The PDK used here is ASAP7 with modified .lib files: the timing, capacitance and power values were changed, while the .lef, .gds and wire RC files are unchanged. All results below are for the modified .lib, and differ from what the original PDK gives.

## src/rtl/hazard_ctrl_if.sv

```systemverilog
// rtl/hazard_ctrl_if.sv - pipeline/hazard controller signal bundle
interface hazard_ctrl_if #(
  parameter int CW = 32
);
  logic [4:0]    id_rs1;
  logic [4:0]    id_rs2;
  logic          id_uses_rs1;
  logic          id_uses_rs2;
  logic          id_is_mdu;
  logic [4:0]    ex_rd;
  logic          ex_mem_read;
  logic          ex_branch_taken;
  logic          pc_stall;
  logic          ifid_stall;
  logic          ifid_flush;
  logic          idex_stall;
  logic          idex_flush;
  logic          exmem_flush;
  logic [CW-1:0] stall_cnt;
  logic [CW-1:0] flush_cnt;

  modport master (
    output id_rs1, id_rs2, id_uses_rs1, id_uses_rs2, id_is_mdu,
           ex_rd, ex_mem_read, ex_branch_taken,
    input  pc_stall, ifid_stall, ifid_flush, idex_stall, idex_flush,
           exmem_flush, stall_cnt, flush_cnt
  );

  modport slave (
    input  id_rs1, id_rs2, id_uses_rs1, id_uses_rs2, id_is_mdu,
           ex_rd, ex_mem_read, ex_branch_taken,
    output pc_stall, ifid_stall, ifid_flush, idex_stall, idex_flush,
           exmem_flush, stall_cnt, flush_cnt
  );
endinterface

```

## src/rtl/hazard_ctrl.sv

```systemverilog
// rtl/hazard_ctrl.sv - load-use / branch / multi-cycle MDU hazard controller
// Stall and flush controls are combinational from state and inputs; counters saturate.
module hazard_ctrl #(
  parameter int MDU_LAT = 4,
  parameter int CW      = 32
) (
  input  logic clk,
  input  logic rst_n,
  hazard_ctrl_if.slave hif
);
  typedef enum logic {
    IDLE     = 1'b0,
    MDU_BUSY = 1'b1
  } state_t;

  localparam logic [3:0] BUSY_INIT = 4'(MDU_LAT - 1);

  state_t        state_q, state_d;
  logic [3:0]    busy_q, busy_d;
  logic [CW-1:0] stall_q, flush_q;
  logic          lu_hz;
  logic          pc_stall_c, ifid_stall_c, ifid_flush_c;
  logic          idex_stall_c, idex_flush_c, exmem_flush_c;

  assign lu_hz = hif.ex_mem_read && (hif.ex_rd != 5'd0) &&
                 ((hif.id_uses_rs1 && (hif.id_rs1 == hif.ex_rd)) ||
                  (hif.id_uses_rs2 && (hif.id_rs2 == hif.ex_rd)));

  always_ff @(posedge clk or negedge rst_n) begin
    if (!rst_n) begin
      state_q <= IDLE;
      busy_q  <= 4'd0;
    end else begin
      state_q <= state_d;
      busy_q  <= busy_d;
    end
  end

  always_comb begin
    state_d       = state_q;
    busy_d        = busy_q;
    pc_stall_c    = 1'b0;
    ifid_stall_c  = 1'b0;
    ifid_flush_c  = 1'b0;
    idex_stall_c  = 1'b0;
    idex_flush_c  = 1'b0;
    exmem_flush_c = 1'b0;
    case (state_q)
      IDLE: begin
        // A taken branch makes the ID instruction wrong-path, so its hazards are moot
        if (hif.ex_branch_taken) begin
          ifid_flush_c = 1'b1;
          idex_flush_c = 1'b1;
        end else if (lu_hz) begin
          pc_stall_c   = 1'b1;
          ifid_stall_c = 1'b1;
          idex_flush_c = 1'b1;
        end else if (hif.id_is_mdu) begin
          state_d = MDU_BUSY;
          busy_d  = BUSY_INIT;
        end
      end
      MDU_BUSY: begin
        pc_stall_c    = 1'b1;
        ifid_stall_c  = 1'b1;
        idex_stall_c  = 1'b1;
        exmem_flush_c = 1'b1;
        busy_d        = busy_q - 4'd1;
        if (busy_q == 4'd1) begin
          state_d = IDLE;
        end
      end
      default: state_d = IDLE;
    endcase
  end

  assign hif.pc_stall    = rst_n & pc_stall_c;
  assign hif.ifid_stall  = rst_n & ifid_stall_c;
  assign hif.ifid_flush  = rst_n & ifid_flush_c;
  assign hif.idex_stall  = rst_n & idex_stall_c;
  assign hif.idex_flush  = rst_n & idex_flush_c;
  assign hif.exmem_flush = rst_n & exmem_flush_c;

  always_ff @(posedge clk or negedge rst_n) begin
    if (!rst_n) begin
      stall_q <= '0;
      flush_q <= '0;
    end else begin
      if (hif.pc_stall && (stall_q != {CW{1'b1}})) begin
        stall_q <= stall_q + 1'b1;
      end
      if (hif.ifid_flush && (flush_q != {CW{1'b1}})) begin
        flush_q <= flush_q + 1'b1;
      end
    end
  end

  assign hif.stall_cnt = stall_q;
  assign hif.flush_cnt = flush_q;
endmodule

```

## src/flat_wrapper.sv

```systemverilog
// flat-port wrapper written by rule: the top's interface ports become plain ports
module hazard_ctrl_flat 
#(
  parameter int MDU_LAT = 4,
  parameter int CW      = 32
)
  (clk, rst_n, hif_id_rs1, hif_id_rs2, hif_id_uses_rs1, hif_id_uses_rs2, hif_id_is_mdu, hif_ex_rd, hif_ex_mem_read, hif_ex_branch_taken, hif_pc_stall, hif_ifid_stall, hif_ifid_flush, hif_idex_stall, hif_idex_flush, hif_exmem_flush, hif_stall_cnt, hif_flush_cnt);
  hazard_ctrl_if #(.CW(CW)) hif_i ();
  input  logic clk;
  input  logic rst_n;
  input wire logic [$bits(hif_i.id_rs1)-1:0] hif_id_rs1;
  input wire logic [$bits(hif_i.id_rs2)-1:0] hif_id_rs2;
  input wire logic [$bits(hif_i.id_uses_rs1)-1:0] hif_id_uses_rs1;
  input wire logic [$bits(hif_i.id_uses_rs2)-1:0] hif_id_uses_rs2;
  input wire logic [$bits(hif_i.id_is_mdu)-1:0] hif_id_is_mdu;
  input wire logic [$bits(hif_i.ex_rd)-1:0] hif_ex_rd;
  input wire logic [$bits(hif_i.ex_mem_read)-1:0] hif_ex_mem_read;
  input wire logic [$bits(hif_i.ex_branch_taken)-1:0] hif_ex_branch_taken;
  output wire logic [$bits(hif_i.pc_stall)-1:0] hif_pc_stall;
  output wire logic [$bits(hif_i.ifid_stall)-1:0] hif_ifid_stall;
  output wire logic [$bits(hif_i.ifid_flush)-1:0] hif_ifid_flush;
  output wire logic [$bits(hif_i.idex_stall)-1:0] hif_idex_stall;
  output wire logic [$bits(hif_i.idex_flush)-1:0] hif_idex_flush;
  output wire logic [$bits(hif_i.exmem_flush)-1:0] hif_exmem_flush;
  output wire logic [$bits(hif_i.stall_cnt)-1:0] hif_stall_cnt;
  output wire logic [$bits(hif_i.flush_cnt)-1:0] hif_flush_cnt;
  assign hif_i.id_rs1 = hif_id_rs1;
  assign hif_i.id_rs2 = hif_id_rs2;
  assign hif_i.id_uses_rs1 = hif_id_uses_rs1;
  assign hif_i.id_uses_rs2 = hif_id_uses_rs2;
  assign hif_i.id_is_mdu = hif_id_is_mdu;
  assign hif_i.ex_rd = hif_ex_rd;
  assign hif_i.ex_mem_read = hif_ex_mem_read;
  assign hif_i.ex_branch_taken = hif_ex_branch_taken;
  assign hif_pc_stall = hif_i.pc_stall;
  assign hif_ifid_stall = hif_i.ifid_stall;
  assign hif_ifid_flush = hif_i.ifid_flush;
  assign hif_idex_stall = hif_i.idex_stall;
  assign hif_idex_flush = hif_i.idex_flush;
  assign hif_exmem_flush = hif_i.exmem_flush;
  assign hif_stall_cnt = hif_i.stall_cnt;
  assign hif_flush_cnt = hif_i.flush_cnt;
  hazard_ctrl #(.MDU_LAT(MDU_LAT), .CW(CW)) u_core (.clk(clk), .rst_n(rst_n), .hif(hif_i));
endmodule
```

## config.mk

```make
export PLATFORM = asap7
export DESIGN_NAME = hazard_ctrl_flat
export DESIGN_NICKNAME = d
export VERILOG_FILES = /design/src/rtl/hazard_ctrl_if.sv /design/src/rtl/hazard_ctrl.sv /design/src/flat_wrapper.sv
export SDC_FILE = /design/constraint.sdc
export NUM_CORES = 1
export LEC_CHECK = 0
export BUFFER_PORTS_ARGS = -buffer_cell BUFx2_ASAP7_75t_R
export CORE_MARGIN = 1
export CORE_UTILIZATION = 25
export CORNER = TC
export CTS_CLUSTER_DIAMETER = 20
export DETAILED_ROUTE_END_ITERATION = 12
export SLEW_MARGIN = 20
export SYNTH_ARGS = -nofsm -noshare
export SYNTH_HDL_FRONTEND = slang
export SYNTH_SLANG_ARGS = --single-unit
export TC_NLDM_LIB_FILES = /design/modified/asap7sc7p5t_AO_RVT_TT_nldm_211120.lib /design/modified/asap7sc7p5t_INVBUF_RVT_TT_nldm_220122.lib /design/modified/asap7sc7p5t_OA_RVT_TT_nldm_211120.lib /design/modified/asap7sc7p5t_SIMPLE_RVT_TT_nldm_211120.lib /design/modified/asap7sc7p5t_SEQ_RVT_TT_nldm_220123.lib
```

## constraint.sdc

```tcl
# times in ps, capacitances in fF
create_clock -name clk -period 870 [get_ports clk]
set_input_delay 43.5 -clock clk [delete_from_list [all_inputs] [get_ports clk]]
set_output_delay 43.5 -clock clk [all_outputs]
set_load 5 [all_outputs]
```

## asap7_excerpts/config.mk

```make
# From asap7/config.mk (excerpt)
# A value set with ?= is a default, which the design's own settings replace.
export DONT_USE_CELLS          = *x1p*_ASAP7* *xp*_ASAP7*
export DONT_USE_CELLS          += SDF* ICG*
export MIN_ROUTING_LAYER       ?= M2
export MIN_CLK_ROUTING_LAYER   ?= M4
export MAX_ROUTING_LAYER       ?= M7
```

## asap7_excerpts/tech.lef

```lef
# From asap7/lef/asap7_tech_1x_201209.lef (excerpt)
LAYER M2
  TYPE ROUTING ;
  DIRECTION HORIZONTAL ;
  WIDTH 0.018 ;
  PITCH 0.045 0.036 ;
END M2
LAYER M3
  TYPE ROUTING ;
  DIRECTION VERTICAL ;
  PITCH 0.036 ;
  WIDTH 0.018 ;
END M3
LAYER M4
  TYPE ROUTING ;
  DIRECTION HORIZONTAL ;
  PITCH 0.048 ;
  WIDTH 0.024 ;
END M4
LAYER M5
  TYPE ROUTING ;
  DIRECTION VERTICAL ;
  PITCH 0.048 ;
  WIDTH 0.024 ;
END M5
LAYER M6
  TYPE ROUTING ;
  DIRECTION HORIZONTAL ;
  PITCH 0.064 ;
  WIDTH 0.032 ;
END M6
LAYER M7
  TYPE ROUTING ;
  DIRECTION VERTICAL ;
  PITCH 0.064 ;
  WIDTH 0.032 ;
  TYPE ROUTING ;
  DIRECTION VERTICAL ;
END M7
# From asap7/lef/asap7sc7p5t_28_R_1x_220121a.lef (excerpt)
SITE asap7sc7p5t
  CLASS CORE ;
  SIZE 0.054 BY 0.270 ;
END asap7sc7p5t
```

## asap7_excerpts/setRC.tcl

```tcl
# From asap7/setRC.tcl (excerpt)
# kohm/um and fF/um, for estimates until the routed wires are extracted.
set_layer_rc -layer M2 -resistance 4.62311E-02 -capacitance 1.84542E-01
set_layer_rc -layer M3 -resistance 3.63251E-02 -capacitance 1.53955E-01
set_layer_rc -layer M4 -resistance 2.03083E-02 -capacitance 1.89434E-01
set_layer_rc -layer M5 -resistance 1.93005E-02 -capacitance 1.71593E-01
set_layer_rc -layer M6 -resistance 1.18619E-02 -capacitance 1.76146E-01
set_layer_rc -layer M7 -resistance 1.25311E-02 -capacitance 1.47030E-01
set_wire_rc -signal -resistance 3.23151E-02 -capacitance 1.73323E-01
set_wire_rc -clock -resistance 5.13971E-02 -capacitance 1.44549E-01
```

## asap7_excerpts/modified/cells.lib

```liberty
/* modified .lib (not the original values) */
/* Excerpt of the modified library that the flow read. It holds, for a selection of cell families,
   the type with the most total area after synthesis of run 1. Some cells of the worst setup path
   after synthesis of run 1 are included. Delay tables are given for some arcs of that path, cut to
   the rows and columns near its slews and loads. Further tables are examples, with their first few
   index points only. All files have the units and conditions of the first. Everything else is left
   out. */
/* /design/modified/asap7sc7p5t_AO_RVT_TT_nldm_211120.lib (modified) */
library (asap7sc7p5t_AO_RVT_TT_nldm_211120) {
  delay_model : table_lookup;
  capacitive_load_unit (1,ff);
  leakage_power_unit : "1pW";
  time_unit : "1ps";
  voltage_unit : "1V";
  nom_voltage : 0.7;
  lu_table_template (delay_template_7x7_x1) {
    variable_1 : input_net_transition;
    variable_2 : total_output_net_capacitance;
  }
  cell (AO21x1_ASAP7_75t_R) {
    area : 0.08748;
    leakage_power () {
      value : 111.626;
    }
    pin (Y) {
      direction : output;
      function : "(A1 * A2) + (B)";
      timing () {
        related_pin : "A1";
        timing_sense : positive_unate;
        timing_type : combinational;
        cell_rise (delay_template_7x7_x1) {
          index_1 ("5, 10, 20");
          index_2 ("0.72, 1.44");
          values ( \
            "23.8965, 28.5867", \
            "25.4843, 30.1723", \
            "28.401, 33.094" \
          );
        }
      }
    }
    pin (A1) {
      direction : input;
      capacitance : 0.400338;
    }
    pin (A2) {
      direction : input;
      capacitance : 0.410414;
    }
    pin (B) {
      direction : input;
      capacitance : 0.410931;
    }
  }
}
/* /design/modified/asap7sc7p5t_INVBUF_RVT_TT_nldm_220122.lib (modified) */
library (asap7sc7p5t_INVBUF_RVT_TT_nldm_211120) {
  lu_table_template (delay_template_7x7_x1) {
    variable_1 : input_net_transition;
    variable_2 : total_output_net_capacitance;
  }
  power_lut_template (power_template_7x7_x1) {
    variable_1 : input_transition_time;
    variable_2 : total_output_net_capacitance;
  }
  cell (BUFx2_ASAP7_75t_R) {
    area : 0.0729;
    leakage_power () {
      value : 150.069;
    }
    pin (Y) {
      direction : output;
      function : "A";
    }
    pin (A) {
      direction : input;
      capacitance : 0.507565;
    }
  }
  cell (BUFx6f_ASAP7_75t_R) {
    area : 0.1458;
    pin (Y) {
      direction : output;
      function : "A";
      timing () {
        related_pin : "A";
        timing_sense : positive_unate;
        timing_type : combinational;
        cell_rise (delay_template_7x7_x1) {
          index_1 ("10, 20");
          index_2 ("2.88, 5.76, 11.52");
          values ( \
            "21.1817, 24.299, 29.7925", \
            "25.4459, 28.5505, 34.0213" \
          );
        }
      }
    }
    pin (A) {
      direction : input;
      capacitance : 1.14273;
    }
  }
  cell (INVx1_ASAP7_75t_R) {
    area : 0.04374;
    leakage_power () {
      value : 72.1339;
    }
    pin (Y) {
      direction : output;
      function : "!A";
      timing () {
        related_pin : "A";
        timing_sense : negative_unate;
        timing_type : combinational;
        cell_rise (delay_template_7x7_x1) {
          index_1 ("5, 10");
          index_2 ("0.72, 1.44");
          values ( \
            "9.73908, 13.8762", \
            "12.2661, 16.3784" \
          );
        }
      }
      internal_power () {
        related_pin : "A";
        rise_power (power_template_7x7_x1) {
          index_1 ("5, 10");
          index_2 ("0.72, 1.44, 2.88");
          values ( \
            "0.11185, 0.114776, 0.116754", \
            "0.106938, 0.109699, 0.110544" \
          );
        }
      }
    }
    pin (A) {
      direction : input;
      capacitance : 0.663323;
    }
  }
}
/* /design/modified/asap7sc7p5t_OA_RVT_TT_nldm_211120.lib (modified) */
library (asap7sc7p5t_OA_RVT_TT_nldm_211120) {
  lu_table_template (delay_template_7x7_x1) {
    variable_1 : input_net_transition;
    variable_2 : total_output_net_capacitance;
  }
  cell (OAI21x1_ASAP7_75t_R) {
    area : 0.11664;
    leakage_power () {
      value : 224.136;
    }
    pin (Y) {
      direction : output;
      function : "(!A1 * !A2) + (!B)";
      timing () {
        related_pin : "A2";
        timing_sense : negative_unate;
        timing_type : combinational;
        cell_rise (delay_template_7x7_x1) {
          index_1 ("20, 40, 80");
          index_2 ("1.44, 2.88, 5.76, 11.52");
          values ( \
            "23.4038, 31.0843, 46.3083, 76.5743", \
            "29.1202, 37.9553, 53.5769, 84.0934", \
            "37.1964, 48.3116, 66.7821, 98.7296" \
          );
        }
      }
    }
    pin (A1) {
      direction : input;
      capacitance : 0.978912;
    }
    pin (A2) {
      direction : input;
      capacitance : 0.838197;
    }
    pin (B) {
      direction : input;
      capacitance : 1.10061;
    }
  }
}
/* /design/modified/asap7sc7p5t_SIMPLE_RVT_TT_nldm_211120.lib (modified) */
library (asap7sc7p5t_SIMPLE_RVT_TT_nldm_211120) {
  lu_table_template (delay_template_7x7_x1) {
    variable_1 : input_net_transition;
    variable_2 : total_output_net_capacitance;
  }
  power_lut_template (power_template_7x7_x1) {
    variable_1 : input_transition_time;
    variable_2 : total_output_net_capacitance;
  }
  cell (AND2x2_ASAP7_75t_R) {
    area : 0.08748;
    leakage_power () {
      value : 241.155;
    }
    pin (Y) {
      direction : output;
      function : "(A * B)";
      timing () {
        related_pin : "A";
        timing_sense : positive_unate;
        timing_type : combinational;
        cell_rise (delay_template_7x7_x1) {
          index_1 ("5, 10, 20");
          index_2 ("1.44, 2.88, 5.76");
          values ( \
            "20.2102, 23.937, 30.4119", \
            "21.47, 25.1856, 31.6854", \
            "23.8711, 27.5802, 34.0634" \
          );
        }
      }
    }
    pin (A) {
      direction : input;
      capacitance : 0.396327;
    }
    pin (B) {
      direction : input;
      capacitance : 0.431584;
    }
  }
  cell (NAND2x1_ASAP7_75t_R) {
    area : 0.08748;
    leakage_power () {
      value : 89.4108;
    }
    pin (Y) {
      direction : output;
      function : "(!A) + (!B)";
      timing () {
        related_pin : "A";
        timing_sense : negative_unate;
        timing_type : combinational;
        cell_rise (delay_template_7x7_x1) {
          index_1 ("5, 10");
          index_2 ("0.72, 1.44");
          values ( \
            "9.33939, 12.0072", \
            "10.8833, 13.6386" \
          );
        }
      }
    }
    pin (A) {
      direction : input;
      capacitance : 0.732735;
    }
    pin (B) {
      direction : input;
      capacitance : 0.732845;
    }
  }
  cell (NOR2x1_ASAP7_75t_R) {
    area : 0.08748;
    leakage_power () {
      value : 79.6009;
    }
    pin (Y) {
      direction : output;
      function : "(!A * !B)";
      timing () {
        related_pin : "A";
        timing_sense : negative_unate;
        timing_type : combinational;
        cell_rise (delay_template_7x7_x1) {
          index_1 ("5, 10, 20");
          index_2 ("0.72, 1.44");
          values ( \
            "14.529, 18.9211", \
            "16.8828, 21.3095", \
            "20.62, 25.5458" \
          );
        }
      }
    }
    pin (A) {
      direction : input;
      capacitance : 0.811102;
    }
    pin (B) {
      direction : input;
      capacitance : 0.823916;
    }
  }
  cell (OR3x2_ASAP7_75t_R) {
    area : 0.10206;
    pin (Y) {
      direction : output;
      function : "(A) + (B) + (C)";
      timing () {
        related_pin : "C";
        timing_sense : positive_unate;
        timing_type : combinational;
        cell_rise (delay_template_7x7_x1) {
          index_1 ("5, 10, 20");
          index_2 ("1.44, 2.88, 5.76");
          values ( \
            "15.2396, 18.2942, 23.8791", \
            "16.87, 19.9155, 25.5104", \
            "20.0153, 23.036, 28.6097" \
          );
        }
      }
    }
    pin (A) {
      direction : input;
      capacitance : 0.419937;
    }
    pin (B) {
      direction : input;
      capacitance : 0.39129;
    }
    pin (C) {
      direction : input;
      capacitance : 0.412134;
    }
  }
  cell (OR4x1_ASAP7_75t_R) {
    area : 0.10206;
    leakage_power () {
      value : 79.0559;
    }
    pin (Y) {
      direction : output;
      function : "(A) + (B) + (C) + (D)";
    }
    pin (A) {
      direction : input;
      capacitance : 0.423284;
    }
    pin (B) {
      direction : input;
      capacitance : 0.391817;
    }
    pin (C) {
      direction : input;
      capacitance : 0.388922;
    }
    pin (D) {
      direction : input;
      capacitance : 0.402735;
    }
  }
  cell (OR5x1_ASAP7_75t_R) {
    area : 0.11664;
    pin (Y) {
      direction : output;
      function : "(A) + (B) + (C) + (D) + (E)";
      timing () {
        related_pin : "E";
        timing_sense : positive_unate;
        timing_type : combinational;
        cell_fall (delay_template_7x7_x1) {
          index_1 ("10, 20");
          index_2 ("1.44, 2.88, 5.76");
          values ( \
            "47.4774, 54.2533, 65.2842", \
            "49.235, 56.0053, 67.0345" \
          );
        }
      }
    }
    pin (A) {
      direction : input;
      capacitance : 0.366829;
    }
    pin (B) {
      direction : input;
      capacitance : 0.333464;
    }
    pin (C) {
      direction : input;
      capacitance : 0.332284;
    }
    pin (D) {
      direction : input;
      capacitance : 0.332732;
    }
    pin (E) {
      direction : input;
      capacitance : 0.35922;
    }
  }
  cell (TIEHIx1_ASAP7_75t_R) {
    area : 0.04374;
    leakage_power () {
      value : 0.89437;
    }
    pin (H) {
      direction : output;
      function : "1";
    }
  }
  cell (XNOR2x2_ASAP7_75t_R) {
    area : 0.16038;
    leakage_power () {
      value : 234.172;
    }
    pin (Y) {
      direction : output;
      function : "(A * B) + (!A * !B)";
      timing () {
        related_pin : "A";
        timing_sense : positive_unate;
        timing_type : combinational;
        when : "B";
        cell_rise (delay_template_7x7_x1) {
          index_1 ("5, 10");
          index_2 ("1.44, 2.88, 5.76");
          values ( \
            "23.0144, 26.8985, 33.5685", \
            "24.2279, 28.1114, 34.7828" \
          );
        }
      }
      internal_power () {
        related_pin : "B";
        when : "!A";
        rise_power (power_template_7x7_x1) {
          index_1 ("5, 10, 20");
          index_2 ("1.44, 2.88, 5.76");
          values ( \
            "0.401547, 0.407974, 0.414289", \
            "0.3983, 0.404461, 0.410545", \
            "0.39352, 0.39968, 0.406111" \
          );
        }
      }
    }
    pin (A) {
      direction : input;
      capacitance : 0.855936;
    }
    pin (B) {
      direction : input;
      capacitance : 0.827506;
    }
  }
}
/* /design/modified/asap7sc7p5t_SEQ_RVT_TT_nldm_220123.lib (modified) */
library (asap7sc7p5t_SEQ_RVT_TT_nldm_220123) {
  lu_table_template (delay_template_7x7) {
    variable_1 : input_net_transition;
    variable_2 : total_output_net_capacitance;
  }
  power_lut_template (passive_power_template_7x1) {
    variable_1 : input_transition_time;
  }
  cell (DFFASRHQNx1_ASAP7_75t_R) {
    area : 0.37908;
    leakage_power () {
      value : 328.953;
    }
    pin (QN) {
      direction : output;
      function : "IQN";
      timing () {
        related_pin : "CLK";
        timing_sense : non_unate;
        timing_type : rising_edge;
        cell_fall (delay_template_7x7) {
          index_1 ("5, 10");
          index_2 ("1.44, 2.88, 5.76");
          values ( \
            "80.2235, 92.7582, 111.291", \
            "82.6039, 95.1447, 113.677" \
          );
        }
      }
    }
    pin (CLK) {
      direction : input;
      capacitance : 0.351803;
      internal_power () {
        when : "(!D * !RESETN * !SETN * !QN)";
        rise_power (passive_power_template_7x1) {
          index_1 ("5, 10");
          values ( \
            "0.248323, 0.24562" \
          );
        }
      }
    }
    pin (D) {
      direction : input;
      capacitance : 0.426876;
    }
    pin (RESETN) {
      direction : input;
      capacitance : 0.56224;
    }
    pin (SETN) {
      direction : input;
      capacitance : 0.820382;
    }
    ff (IQN,IQNN) {
      clear : "!SETN";
      clocked_on : "CLK";
      next_state : "!D";
      preset : "!RESETN";
    }
  }
}
```

(results with the modified .lib)
# Cells and area after synthesis of run 1, for the excerpt's cell types
# synth_cell_usage
cell,count,area_um2
DFFASRHQNx1,69,26.157
XNOR2x2,52,8.340
INVx1,75,3.280
OR4x1,29,2.960
NOR2x1,14,1.225
OR5x1,10,1.166
OAI21x1,8,0.933
BUFx2,11,0.802
AND2x2,8,0.700
NAND2x1,8,0.700
AO21x1,5,0.437
BUFx6f,1,0.146
OR3x2,1,0.102
TIEHIx1,1,0.044
types not in the excerpt (15),72,7.421
all cells,364,54.413

# Slew, load and delay along the worst setup path after synthesis of run 1
# OpenSTA, ideal clock, no wires.
# synth_path_start
path_type,reg-to-reg
launch_clk_at_ps,0.0
# synth_path_arcs
cell,arc,edges,input_slew_ps,load_fF,cell_delay_ps,t_out_ps
DFFASRHQNx1,CLK -> QN,rise -> fall,0.0,2.88,90.4,90.4
OR5x1,B -> Y,fall -> fall,52.7,1.93,53.3,143.7
OR5x1,B -> Y,fall -> fall,23.7,0.60,40.5,184.2
BUFx3,A -> Y,fall -> fall,14.4,3.12,29.0,213.2
OR5x1,E -> Y,fall -> fall,15.3,2.63,54.0,267.2
OAI21x1,A2 -> Y,fall -> rise,27.9,4.95,44.8,312.0
OR4x1,D -> Y,rise -> rise,69.5,1.54,30.7,342.7
BUFx6f,A -> Y,rise -> rise,16.7,6.45,27.8,370.5
OR3x2,C -> Y,rise -> rise,17.9,1.33,19.1,389.6
OA21x2,B -> Y,rise -> rise,9.9,0.43,27.6,417.2
# synth_capture
t_arrival_ps,417.2
required_time_ps,839.0
slack_ps,421.8

(results with the modified .lib)
==> results of run 1 <==
[final cells by class]
cell class	instances	area share [%]
well taps	108	4.62
clock buffers	10	1.82
repair buffers	96	10.3
inverters	75	4.81
tie cells	69	4.42
clock inverters	6	0.705
multi-input cells	206	35.0
flip-flops and latches	69	38.3
[placed cells by master, fill, tap and decap left out, types with 2 or more instances in the layout]
master       count
TIEHIx1         69
AND3x1           6
BUFx4            9
AOI22x1          3
OR4x1           29
OA21x2           7
OA31x2           2
INVx1           75
OA22x2           2
INVx3            2
AND2x2           8
OA211x2          3
AO21x1           5
NOR2x1          14
OR5x1           10
AOI21x1          3
DFFASRHQNx1     69
BUFx2           95
INVx4            2
OAI21x1          8
XNOR2x2         52
OR3x1           25
OR2x2           13
NAND2x1          8
AND4x1           3
[layer usage]
layer	GRT usage (%)	part of all wire (%)
M2	10.6	40
M3	9.20	46
M4	2.70	10
M5	1.63	3.4
M6	0	0
M7	0	0
[where the power goes]
part / internal, mW / leakage, nW / switching, mW
Clock: 0.0293 / 2.50 / 0.0323
Sequential: 0.0784 / 13.1 / 0.0115
Combinational: 0.0312 / 42.9 / 0.0413
[worst max-delay path: cells and delay by family (launching register included)]
| family | cells | cell delay [ps] |
|---|---|---|
| and+or+nand+nor | 5 | 273 |
| AOI/OAI and AO/OA | 2 | 82 |
| DFF | 1 | 106 |
[kinds of logic after synthesis]
family / share of synthesized area, %
compound gates: 7.26
flops: 48.1
xor+xnor: 15.9
other cells: 0.0804
simple gates: 20.7
buf+inv: 7.93
[registers in the layout, summed over array words and instances (netlist names)]
signal	count
u_core.busy_q	4
u_core.state_q	1
u_core.hif.flush_cnt	32
u_core.hif.stall_cnt	32
[worst min path at each step]
stage / from / endpoint / slack (ps)
2_1_floorplan: rst_n / u_core.busy_q[0]$_DFFE_PN0P_ / 14
3_3_place_gp: rst_n / u_core.hif.flush_cnt[23]$_DFFE_PN0P_ / 71
3_5_place_dp: rst_n / u_core.hif.flush_cnt[23]$_DFFE_PN0P_ / 72
4_1_cts: rst_n / u_core.hif.flush_cnt[24]$_DFFE_PN0P_ / 7
5_1_grt: rst_n / u_core.hif.flush_cnt[25]$_DFFE_PN0P_ / 7
6_report: rst_n / u_core.hif.flush_cnt[24]$_DFFE_PN0P_ / 10
[what timing repair did]
item / in CTS / in global routing
endpoints found under the setup margin: 0 / 0
endpoints found under the hold margin: 35 / 0
hold buffers: 4 / 0
[per-stage QoR]
stage          hold slack (ps)  setup slack, ps
3_5_place_dp              71.9              344
6_report                  10.2              381
5_1_grt                   6.75              364
3_3_place_gp              71.3              348
4_1_cts                   7.07              382
2_1_floorplan             14.3              422
==> results.sh, run 1 <==
export IMPL_crit_path_max_fanout=11
export IMPL_yosysTopAreaCell="DFFASRHQNx1"
export IMPL_fin_skew_ps=5.41
export IMPL_synth_seq_area_share_pct=48.1
export IMPL_synth_most_common_cell="INVx1"
export IMPL_drc_errors=0
export IMPL_ys_seq_elements=69
export IMPL_crit_slowest_cell="DFFASRHQNx1"
export IMPL_initial_utilization_pct=25.4
export IMPL_cp_data_required_time_ps=926
export IMPL_synthCells=364
export IMPL_max_cap_viol_count=0
export IMPL_clock_latency_ps=82
export IMPL_outcome="complete, no violations"
export IMPL_crit_start="u_core.hif.flush_cnt[6]$_DFFE_PN0P_"
export IMPL_die_x_um=16.8
export IMPL_syn_cell_area_um2=54.4
export IMPL_layout_min_cycle_time_ps=489
export IMPL_grt_usage_pct=4.89
export IMPL_clock_sinks=69
export IMPL_ir_drop_uv=1040
export IMPL_place_gp_congestion=0.530
export IMPL_async_reset_ff_share_pct=100
export IMPL_antenna_left=0
export IMPL_worstSetupPathType="reg2reg"
export IMPL_clk_pin_slew_ps=26
export IMPL_dp_cells=619
export IMPL_cts_setup_buffers=0
export IMPL_powerDensity_nw_per_um2=3280
export IMPL_wl_m4_um=114
export IMPL_r2r_slack_ps=381
export IMPL_final_layout_size_suffix_gt1_share_pct=38.0
export IMPL_fp_coreArea_um2=214
export IMPL_crit_path_end_kind="flip-flop"
export IMPL_fmax_ghz=2.05
export IMPL_grt_pass1_wl_um=1810
export IMPL_crit_chain="OR5x1 > OR5x1 > OR5x1 > OAI21x1 > OR4x1 > NOR2x2 > AOI21x1"
export IMPL_viasPerCell=5.84
export IMPL_drt_initial_drc_count=60
export IMPL_maxSlewViolCount=0
export IMPL_wl_m3_um=508
export IMPL_period_share_pct=56.2
export IMPL_yosys_top_cells_count="INVx1 (75), DFFASRHQNx1 (69), XNOR2x2 (52)"
export IMPL_finalHoldViolCount=0
export IMPL_grt_overflow=0
export IMPL_cts_max_level=3
export IMPL_register_area_um2=26.2
export IMPL_drtPass1Iterations=2
export IMPL_dieArea_um2=281
export IMPL_dpl_cell_area_um2=66.2
export IMPL_worstRegToRegCells=7
export IMPL_cts_buffers=9
export IMPL_die_h_um=16.8
export IMPL_wirelength_um=1100
export IMPL_fin_total_pwr_mw=0.224
export IMPL_p_leak_nw=58.5
export IMPL_rr_startpoint="u_core.hif.flush_cnt[6]$_DFFE_PN0P_"
export IMPL_place_hpwl_um=863
export IMPL_io_pins=92
export IMPL_floorplan_rows=54
export IMPL_synth_distinct_cells=29
export IMPL_port_buffers=91
export IMPL_final_cell_area_um2=68.2
export IMPL_synth_top_area_share_pct=48.1
export IMPL_stdcell_count=639
export IMPL_critPathLaunchType="flip-flop"
export IMPL_vias=3729
export IMPL_wirelength_m2_um=436
export IMPL_antenna_cells=0
export IMPL_cts_root_buf="BUFx4"
export IMPL_rsz0062_at_grt="false"
export IMPL_crit_path_end="u_core.hif.flush_cnt[22]$_DFFE_PN0P_"
export IMPL_grt_max_degree=37
export IMPL_max_stage_delay_ps=106
export IMPL_clk_path_buf_depth=2
export IMPL_synth_area_top_cells="DFFASRHQNx1 (48%), XNOR2x2 (15%), INVx1 (6.0%)"
export IMPL_yosysWarningCount=1
export IMPL_area_growth_pct=25.4
export IMPL_hold_class="in2async"
export IMPL_setup_viol=0
export IMPL_finish_utilization_pct=31.9
export IMPL_fillers=1005
export IMPL_r2r_end="u_core.hif.flush_cnt[22]$_DFFE_PN0P_"
export IMPL_tritoncts="built"
export IMPL_multiInputGateArea_um2=23.9
export IMPL_avgSynthCellArea_um2=0.149
export IMPL_arrival_ps=545
export IMPL_layout_nets=548
export IMPL_slew_headroom_pct=46.1
export IMPL_setup_tns_ps=0
export IMPL_wl_per_cell_um=1.72
export IMPL_crit_top_cell="OR5x1"
export IMPL_worstMarginPinSlew_ps=172
export IMPL_cts_resized=0
export IMPL_grt_pass1_vias=3669
export IMPL_synth_top_flop_cell="DFFASRHQNx1"
No activity file was read; power rests on OpenSTA's default activity.
==> run 2: changes to the inputs <==
Settings changed: ABC_AREA set to 1.
Clock period 870 ps to 505 ps, I/O delays scaled along.
(results with the modified .lib)
==> results.sh, run 2 <==
export IMPL_clk_pin_slew_ps=25
export IMPL_wirelength_um=1500
export IMPL_register_area_um2=26.2
export IMPL_ys_seq_elements=69
export IMPL_mostFrequentLayoutCells="NAND2x1 (167), BUFx2 (98), INVx1 (93), DFFASRHQNx1 (69), TIEHIx1 (69)"
export IMPL_critPathLaunchType="flip-flop"
export IMPL_crit_family="simple AND/OR/NAND/NOR gates"
export IMPL_worstSetupPathType="reg2reg"
export IMPL_hold_class="in2reg"
export IMPL_cts_max_level=3
export IMPL_cp_buffers_inverters=2
export IMPL_clock_latency_ps=82
export IMPL_arrival_ps=513
export IMPL_drc_errors=0
export IMPL_die_h_um=19.8
export IMPL_stdcell_count=900
export IMPL_grt_usage_pct=4.88
export IMPL_cts_root_buf="BUFx4"
export IMPL_yosysTopAreaCell="DFFASRHQNx1"
export IMPL_grt_pass1_wl_um=2410
export IMPL_period_share_pct=89.7
export IMPL_layout_min_cycle_time_ps=453
export IMPL_final_cell_area_um2=92.6
export IMPL_grt_overflow=0
export IMPL_async_reset_ff_share_pct=100
export IMPL_floorplan_rows=65
export IMPL_port_buffers=91
export IMPL_synth_top_area_share_pct=33.2
export IMPL_fmax_ghz=2.21
export IMPL_clk_path_buf_depth=2
export IMPL_setup_viol=0
export IMPL_clock_sinks=69
export IMPL_drtPass1Iterations=3
export IMPL_place_hpwl_um=1190
export IMPL_fp_coreArea_um2=311
export IMPL_tritoncts="built"
export IMPL_powerDensity_nw_per_um2=3980
export IMPL_place_gp_congestion=0.551
export IMPL_final_layout_size_suffix_gt1_share_pct=31.2
export IMPL_synthCells=601
export IMPL_synth_distinct_cells=31
export IMPL_fillers=1506
export IMPL_yosysWarningCount=1
export IMPL_viasPerCell=5.62
export IMPL_grt_max_degree=39
export IMPL_antenna_left=0
export IMPL_crit_slowest_cell="DFFASRHQNx1"
export IMPL_wl_per_cell_um=1.66
export IMPL_syn_cell_area_um2=78.8
export IMPL_finalHoldViolCount=0
export IMPL_multiInputGateArea_um2=46.3
export IMPL_max_cap_viol_count=0
export IMPL_synth_area_top_cells="DFFASRHQNx1 (33%), NAND2x1 (19%), XOR2x2 (11%)"
export IMPL_fin_skew_ps=3.83
export IMPL_rsz0062_at_grt="false"
export IMPL_die_x_um=19.8
export IMPL_dieArea_um2=390
export IMPL_p_leak_nw=78.6
export IMPL_yosys_top_cells_count="NAND2x1 (167), INVx1 (92), DFFASRHQNx1 (69)"
export IMPL_setup_tns_ps=0
export IMPL_crit_path_max_fanout=30
export IMPL_cp_data_required_time_ps=565
export IMPL_synth_seq_area_share_pct=33.2
export IMPL_crit_path_end_kind="flip-flop"
export IMPL_io_pins=92
export IMPL_ir_drop_uv=929
export IMPL_vias=5054
export IMPL_dp_cells=883
export IMPL_maxSlewViolCount=0
export IMPL_antenna_cells=0
export IMPL_area_growth_pct=17.5
export IMPL_avgSynthCellArea_um2=0.131
export IMPL_drt_initial_drc_count=42
export IMPL_crit_chain="NOR2x2 > NAND3x2 > NOR2x2 > NAND3x2 > INVx3 > NAND3x1 > NAND2x2 > INVx4 > NAND2x1 > NAND2x2"
export IMPL_initial_utilization_pct=25.4
export IMPL_cts_resized=0
export IMPL_grt_pass1_vias=4919
export IMPL_max_stage_delay_ps=109
export IMPL_synth_most_common_cell="NAND2x1"
export IMPL_synth_top_flop_cell="DFFASRHQNx1"
export IMPL_final_common_cell="NAND2x1"
export IMPL_layout_nets=792
export IMPL_dpl_cell_area_um2=91.1
export IMPL_cts_buffers=9
export IMPL_worstMarginPinSlew_ps=126
export IMPL_outcome="complete, no violations"
export IMPL_slew_headroom_pct=60.6
run 2: layer usage:
metal	global-route usage, %	part of all wire, %	routed length, µm	vias to the layer above
M1	-	-	-	2065
M2	10.8	40	599	2724
M3	9.65	49	730	195
M4	1.52	6.7	100	70
M5	1.87	4.4	66	0
M6	0	0	0	0
M7	0	0	0	-
run 2: tightest hold or removal path, cell delays in order:
cell     delay (ps)
BUFx2            17
INVx1            17
NAND3x1          18
NAND2x1          14
NAND2x1          11
NAND2x1           7
run 2: where the power goes:
part	switching [mW]	total [mW]	leakage, nW	internal, mW
clock	0.0463	0.0808	1.29	0.0345
sequential	0.0185	0.137	12.0	0.118
combinational	0.0929	0.151	65.3	0.0582
run 2: logic make-up after synthesis:
kind of cell / count (synthesis) / synth area share (%)
AND/OR/NAND/NOR: 329 / 42.9
buffers and inverters: 116 / 8.05
other: 1 / 0.0555
AO/OA/AOI/OAI: 28 / 4.01
XOR/XNOR: 58 / 11.8
flip-flops: 69 / 33.2
run 2: worst paths after layout:
| path | start | end | slack (ps) | depth (start not counted) |
|---|---|---|---|---|
| worst max register to register | u_core.hif.stall_cnt[0]$_DFFE_PN0P_ | u_core.hif.stall_cnt[19]$_DFFE_PN0P_ | 52 | 10 |
| worst min register to register | u_core.hif.flush_cnt[31]$_DFFE_PN0P_ | u_core.hif.flush_cnt[31]$_DFFE_PN0P_ | 69 | 1 |
| min in group asynchronous | rst_n | u_core.hif.stall_cnt[16]$_DFFE_PN0P_ | 16 | 4 |
| worst max-delay path | u_core.hif.stall_cnt[0]$_DFFE_PN0P_ | u_core.hif.stall_cnt[19]$_DFFE_PN0P_ | 52 | 10 |
| worst min-delay path | hif_ex_branch_taken | u_core.busy_q[0]$_DFFE_PN0P_ | 4 | 6 |
| max in group asynchronous | rst_n | u_core.hif.flush_cnt[2]$_DFFE_PN0P_ | 424 | 4 |
run 2: stage by stage:
step                      hold slack [ps]  utilization (%)  setup WS, ps  power (mW)
after global placement               28.4             29.3          62.2       0.292
after CTS                           0.241             29.8          48.9       0.374
after detailed placement             28.7             29.3          50.7       0.292
after global routing                 3.65             29.8          26.9       0.388
after floorplan                     -3.95                -           127       0.268
final                                4.32             29.8          52.2       0.369
run 2: timing repair:
| item | 4_1_cts | 5_1_grt |
|---|---|---|
| hold endpoints to repair | 22 | 0 |
| setup buffers | 0 | 0 |
| hold buffers | 6 | 0 |
run 2: area by class of cell:
class                           instances  share of cell area (%)
Tap cell                              130                    4.09
Clock buffer                           10                    1.07
Inverter                              103                    5.10
Multi-Input combinational cell        415                    50.0
Sequential cell                        69                    28.2
Tie cell                               69                    3.26
Timing Repair Buffer                  103                    8.20
Clock inverter                          1                  0.0472
==> run 3: changes to the inputs <==
Settings changed: CORE_UTILIZATION 25 to 59, PLACE_DENSITY set to 0.83, SLEW_MARGIN 20 to 5.
(results with the modified .lib)
==> results.sh, run 3 (same netlist as run 2, synthesis figures left out) <==
export IMPL_worstRegToRegCells=10
export IMPL_period_share_pct=94.2
export IMPL_io_pins=92
export IMPL_stdcell_count=856
export IMPL_area_growth_pct=16.4
export IMPL_violations="negative hold slack"
export IMPL_register_area_um2=26.2
export IMPL_drt_initial_drc_count=105
export IMPL_layout_min_cycle_time_ps=476
export IMPL_vias=5225
export IMPL_gr_usage_m2_pct=21.3
export IMPL_max_stage_delay_ps=112
export IMPL_clk_path_buf_depth=2
export IMPL_drtPass1Iterations=4
export IMPL_clk_pin_slew_ps=26
export IMPL_wirelength_um=1390
export IMPL_layout_nets=789
export IMPL_outcome="finished, violations left"
export IMPL_tritoncts="built"
export IMPL_cts_buffers=9
export IMPL_rr_startpoint="u_core.hif.stall_cnt[0]$_DFFE_PN0P_"
export IMPL_worstMarginPinSlew_ps=120
export IMPL_die_x_um=13.6
export IMPL_finalHoldViolCount=2
export IMPL_r2r_end="u_core.hif.stall_cnt[27]$_DFFE_PN0P_"
export IMPL_arrival_ps=533
export IMPL_fp_coreArea_um2=130
export IMPL_port_buffers=91
export IMPL_grt_pass1_vias=5138
export IMPL_grtUsagem3_pct=20.0
export IMPL_rsz0062_at_grt="false"
export IMPL_crit_family="simple AND/OR/NAND/NOR gates"
export IMPL_crit_path_max_fanout=30
export IMPL_max_cap_viol_count=0
export IMPL_multiInputGateArea_um2=46.3
export IMPL_hold_class="in2async"
export IMPL_floorplan_rows=42
export IMPL_cp_data_required_time_ps=562
export IMPL_grt_util_m4_pct=3.22
export IMPL_critPathLaunchType="flip-flop"
export IMPL_mostFrequentLayoutCells="NAND2x1 (167), BUFx2 (97), INVx1 (93), DFFASRHQNx1 (69), TIEHIx1 (69)"
export IMPL_cp_buffers_inverters=2
export IMPL_antenna_cells=0
export IMPL_antenna_left=0
export IMPL_grt_max_degree=70
export IMPL_whs_ps=-0.494
export IMPL_p_leak_nw=79.6
export IMPL_maxSlewViolCount=0
export IMPL_viasPerCell=6.10
export IMPL_grt_overflow=0
export IMPL_cts_root_buf="BUFx4"
export IMPL_initial_utilization_pct=60.4
export IMPL_dieArea_um2=184
export IMPL_slew_headroom_pct=62.4
export IMPL_setup_viol=0
export IMPL_crit_chain="NOR2x2 > NAND3x2 > NOR2x2 > NAND3x2 > INVx3 > NAND3x1 > NAND2x2 > INVx4 > NAND2x1 > NAND2x2"
export IMPL_r2r_slack_ps=29
export IMPL_ir_drop_uv=1610
export IMPL_setup_tns_ps=0
export IMPL_dp_cells=835
export IMPL_place_hpwl_um=1110
export IMPL_grt_usage_pct=9.85
export IMPL_fin_skew_ps=5.61
export IMPL_drc_errors=0
export IMPL_final_layout_size_suffix_gt1_share_pct=31.3
export IMPL_cts_setup_buffers=0
export IMPL_crit_slowest_cell="DFFASRHQNx1"
export IMPL_worstSetupPathType="reg2reg"
export IMPL_busiest_layer="M2"
export IMPL_fillers=689
export IMPL_final_common_cell="NAND2x1"
export IMPL_grt_pass1_wl_um=2320
export IMPL_clock_latency_ps=81
export IMPL_powerDensity_nw_per_um2=4280
export IMPL_clock_sinks=69
export IMPL_fmax_ghz=2.10
export IMPL_place_gp_congestion=0.556
export IMPL_cts_max_level=3
export IMPL_die_h_um=13.6
export IMPL_crit_path_end_kind="flip-flop"
export IMPL_wl_per_cell_um=1.62
==> run 3: metal layers <==
metal	wire, µm	part of all wire (%)	vias up
M7	0	0	-
M6	0	0	0
M5	57	4.1	0
M4	135	9.7	52
M3	688	50	270
M2	505	36	2839
M1	-	-	2064
==> run 3: area by class of cell <==
cell class | instances | share of cell area, %
multi-input cells | 415 | 50.4
flip-flops and latches | 69 | 28.5
repair buffers | 100 | 8.13
inverters | 103 | 5.15
tie cells | 69 | 3.29
well taps | 84 | 2.67
clock buffers | 14 | 1.72
clock inverters | 2 | 0.111
==> run 3: power by group <==
| group | internal (mW) | total, mW | leakage (nW) | switching (mW) |
|---|---|---|---|---|
| logic | 0.0577 | 0.151 | 65.3 | 0.0934 |
| registers | 0.118 | 0.137 | 12.0 | 0.0188 |
| clock network | 0.0555 | 0.104 | 2.27 | 0.0487 |
==> run 3: through the flow <==
stage	hold WS [ps]	power [mW]	area (µm²)	setup WS [ps]	utilization (%)
floorplan	-3.95	0.268	81.8	127	-
global placement	61.5	0.289	89.7	55.7	68.8
detailed placement	61.9	0.292	89.7	38.7	68.8
CTS	0.948	0.395	91.7	32.3	70.3
global route	1.12	0.410	91.8	1.07	70.4
finish	-0.494	0.392	91.8	29.1	70.4
==> run 3: timing repair <==
| action | 4_1_cts | 5_1_grt |
|---|---|---|
| endpoints found under the hold margin | 74 | 1 |
| gates resized for setup | 0 | 0 |
| hold buffers | 4 | 1 |
==> run 3: worst max-delay path by stage <==
stage	startpoint	endpoint	cells after the start
after floorplan	u_core.hif.stall_cnt[0]$_DFFE_PN0P_	u_core.hif.stall_cnt[27]$_DFFE_PN0P_	11
after global placement	u_core.hif.stall_cnt[0]$_DFFE_PN0P_	u_core.hif.stall_cnt[21]$_DFFE_PN0P_	10
after detailed placement	u_core.hif.stall_cnt[0]$_DFFE_PN0P_	u_core.hif.stall_cnt[27]$_DFFE_PN0P_	10
after CTS	u_core.hif.stall_cnt[0]$_DFFE_PN0P_	u_core.hif.stall_cnt[22]$_DFFE_PN0P_	10
after global routing	u_core.hif.stall_cnt[0]$_DFFE_PN0P_	u_core.hif.stall_cnt[27]$_DFFE_PN0P_	10
final	u_core.hif.stall_cnt[0]$_DFFE_PN0P_	u_core.hif.stall_cnt[27]$_DFFE_PN0P_	10
==> run 3: worst reg2reg max path, stage by stage, from the launching register on <==
cell and delay [ps]:
DFFASRHQNx1 112, NOR2x2 48, NAND3x2 27, NOR2x2 42, NAND3x2 27, INVx3 22, NAND3x1 19, NAND2x2 36
INVx4 76, NAND2x1 32, NAND2x2 12
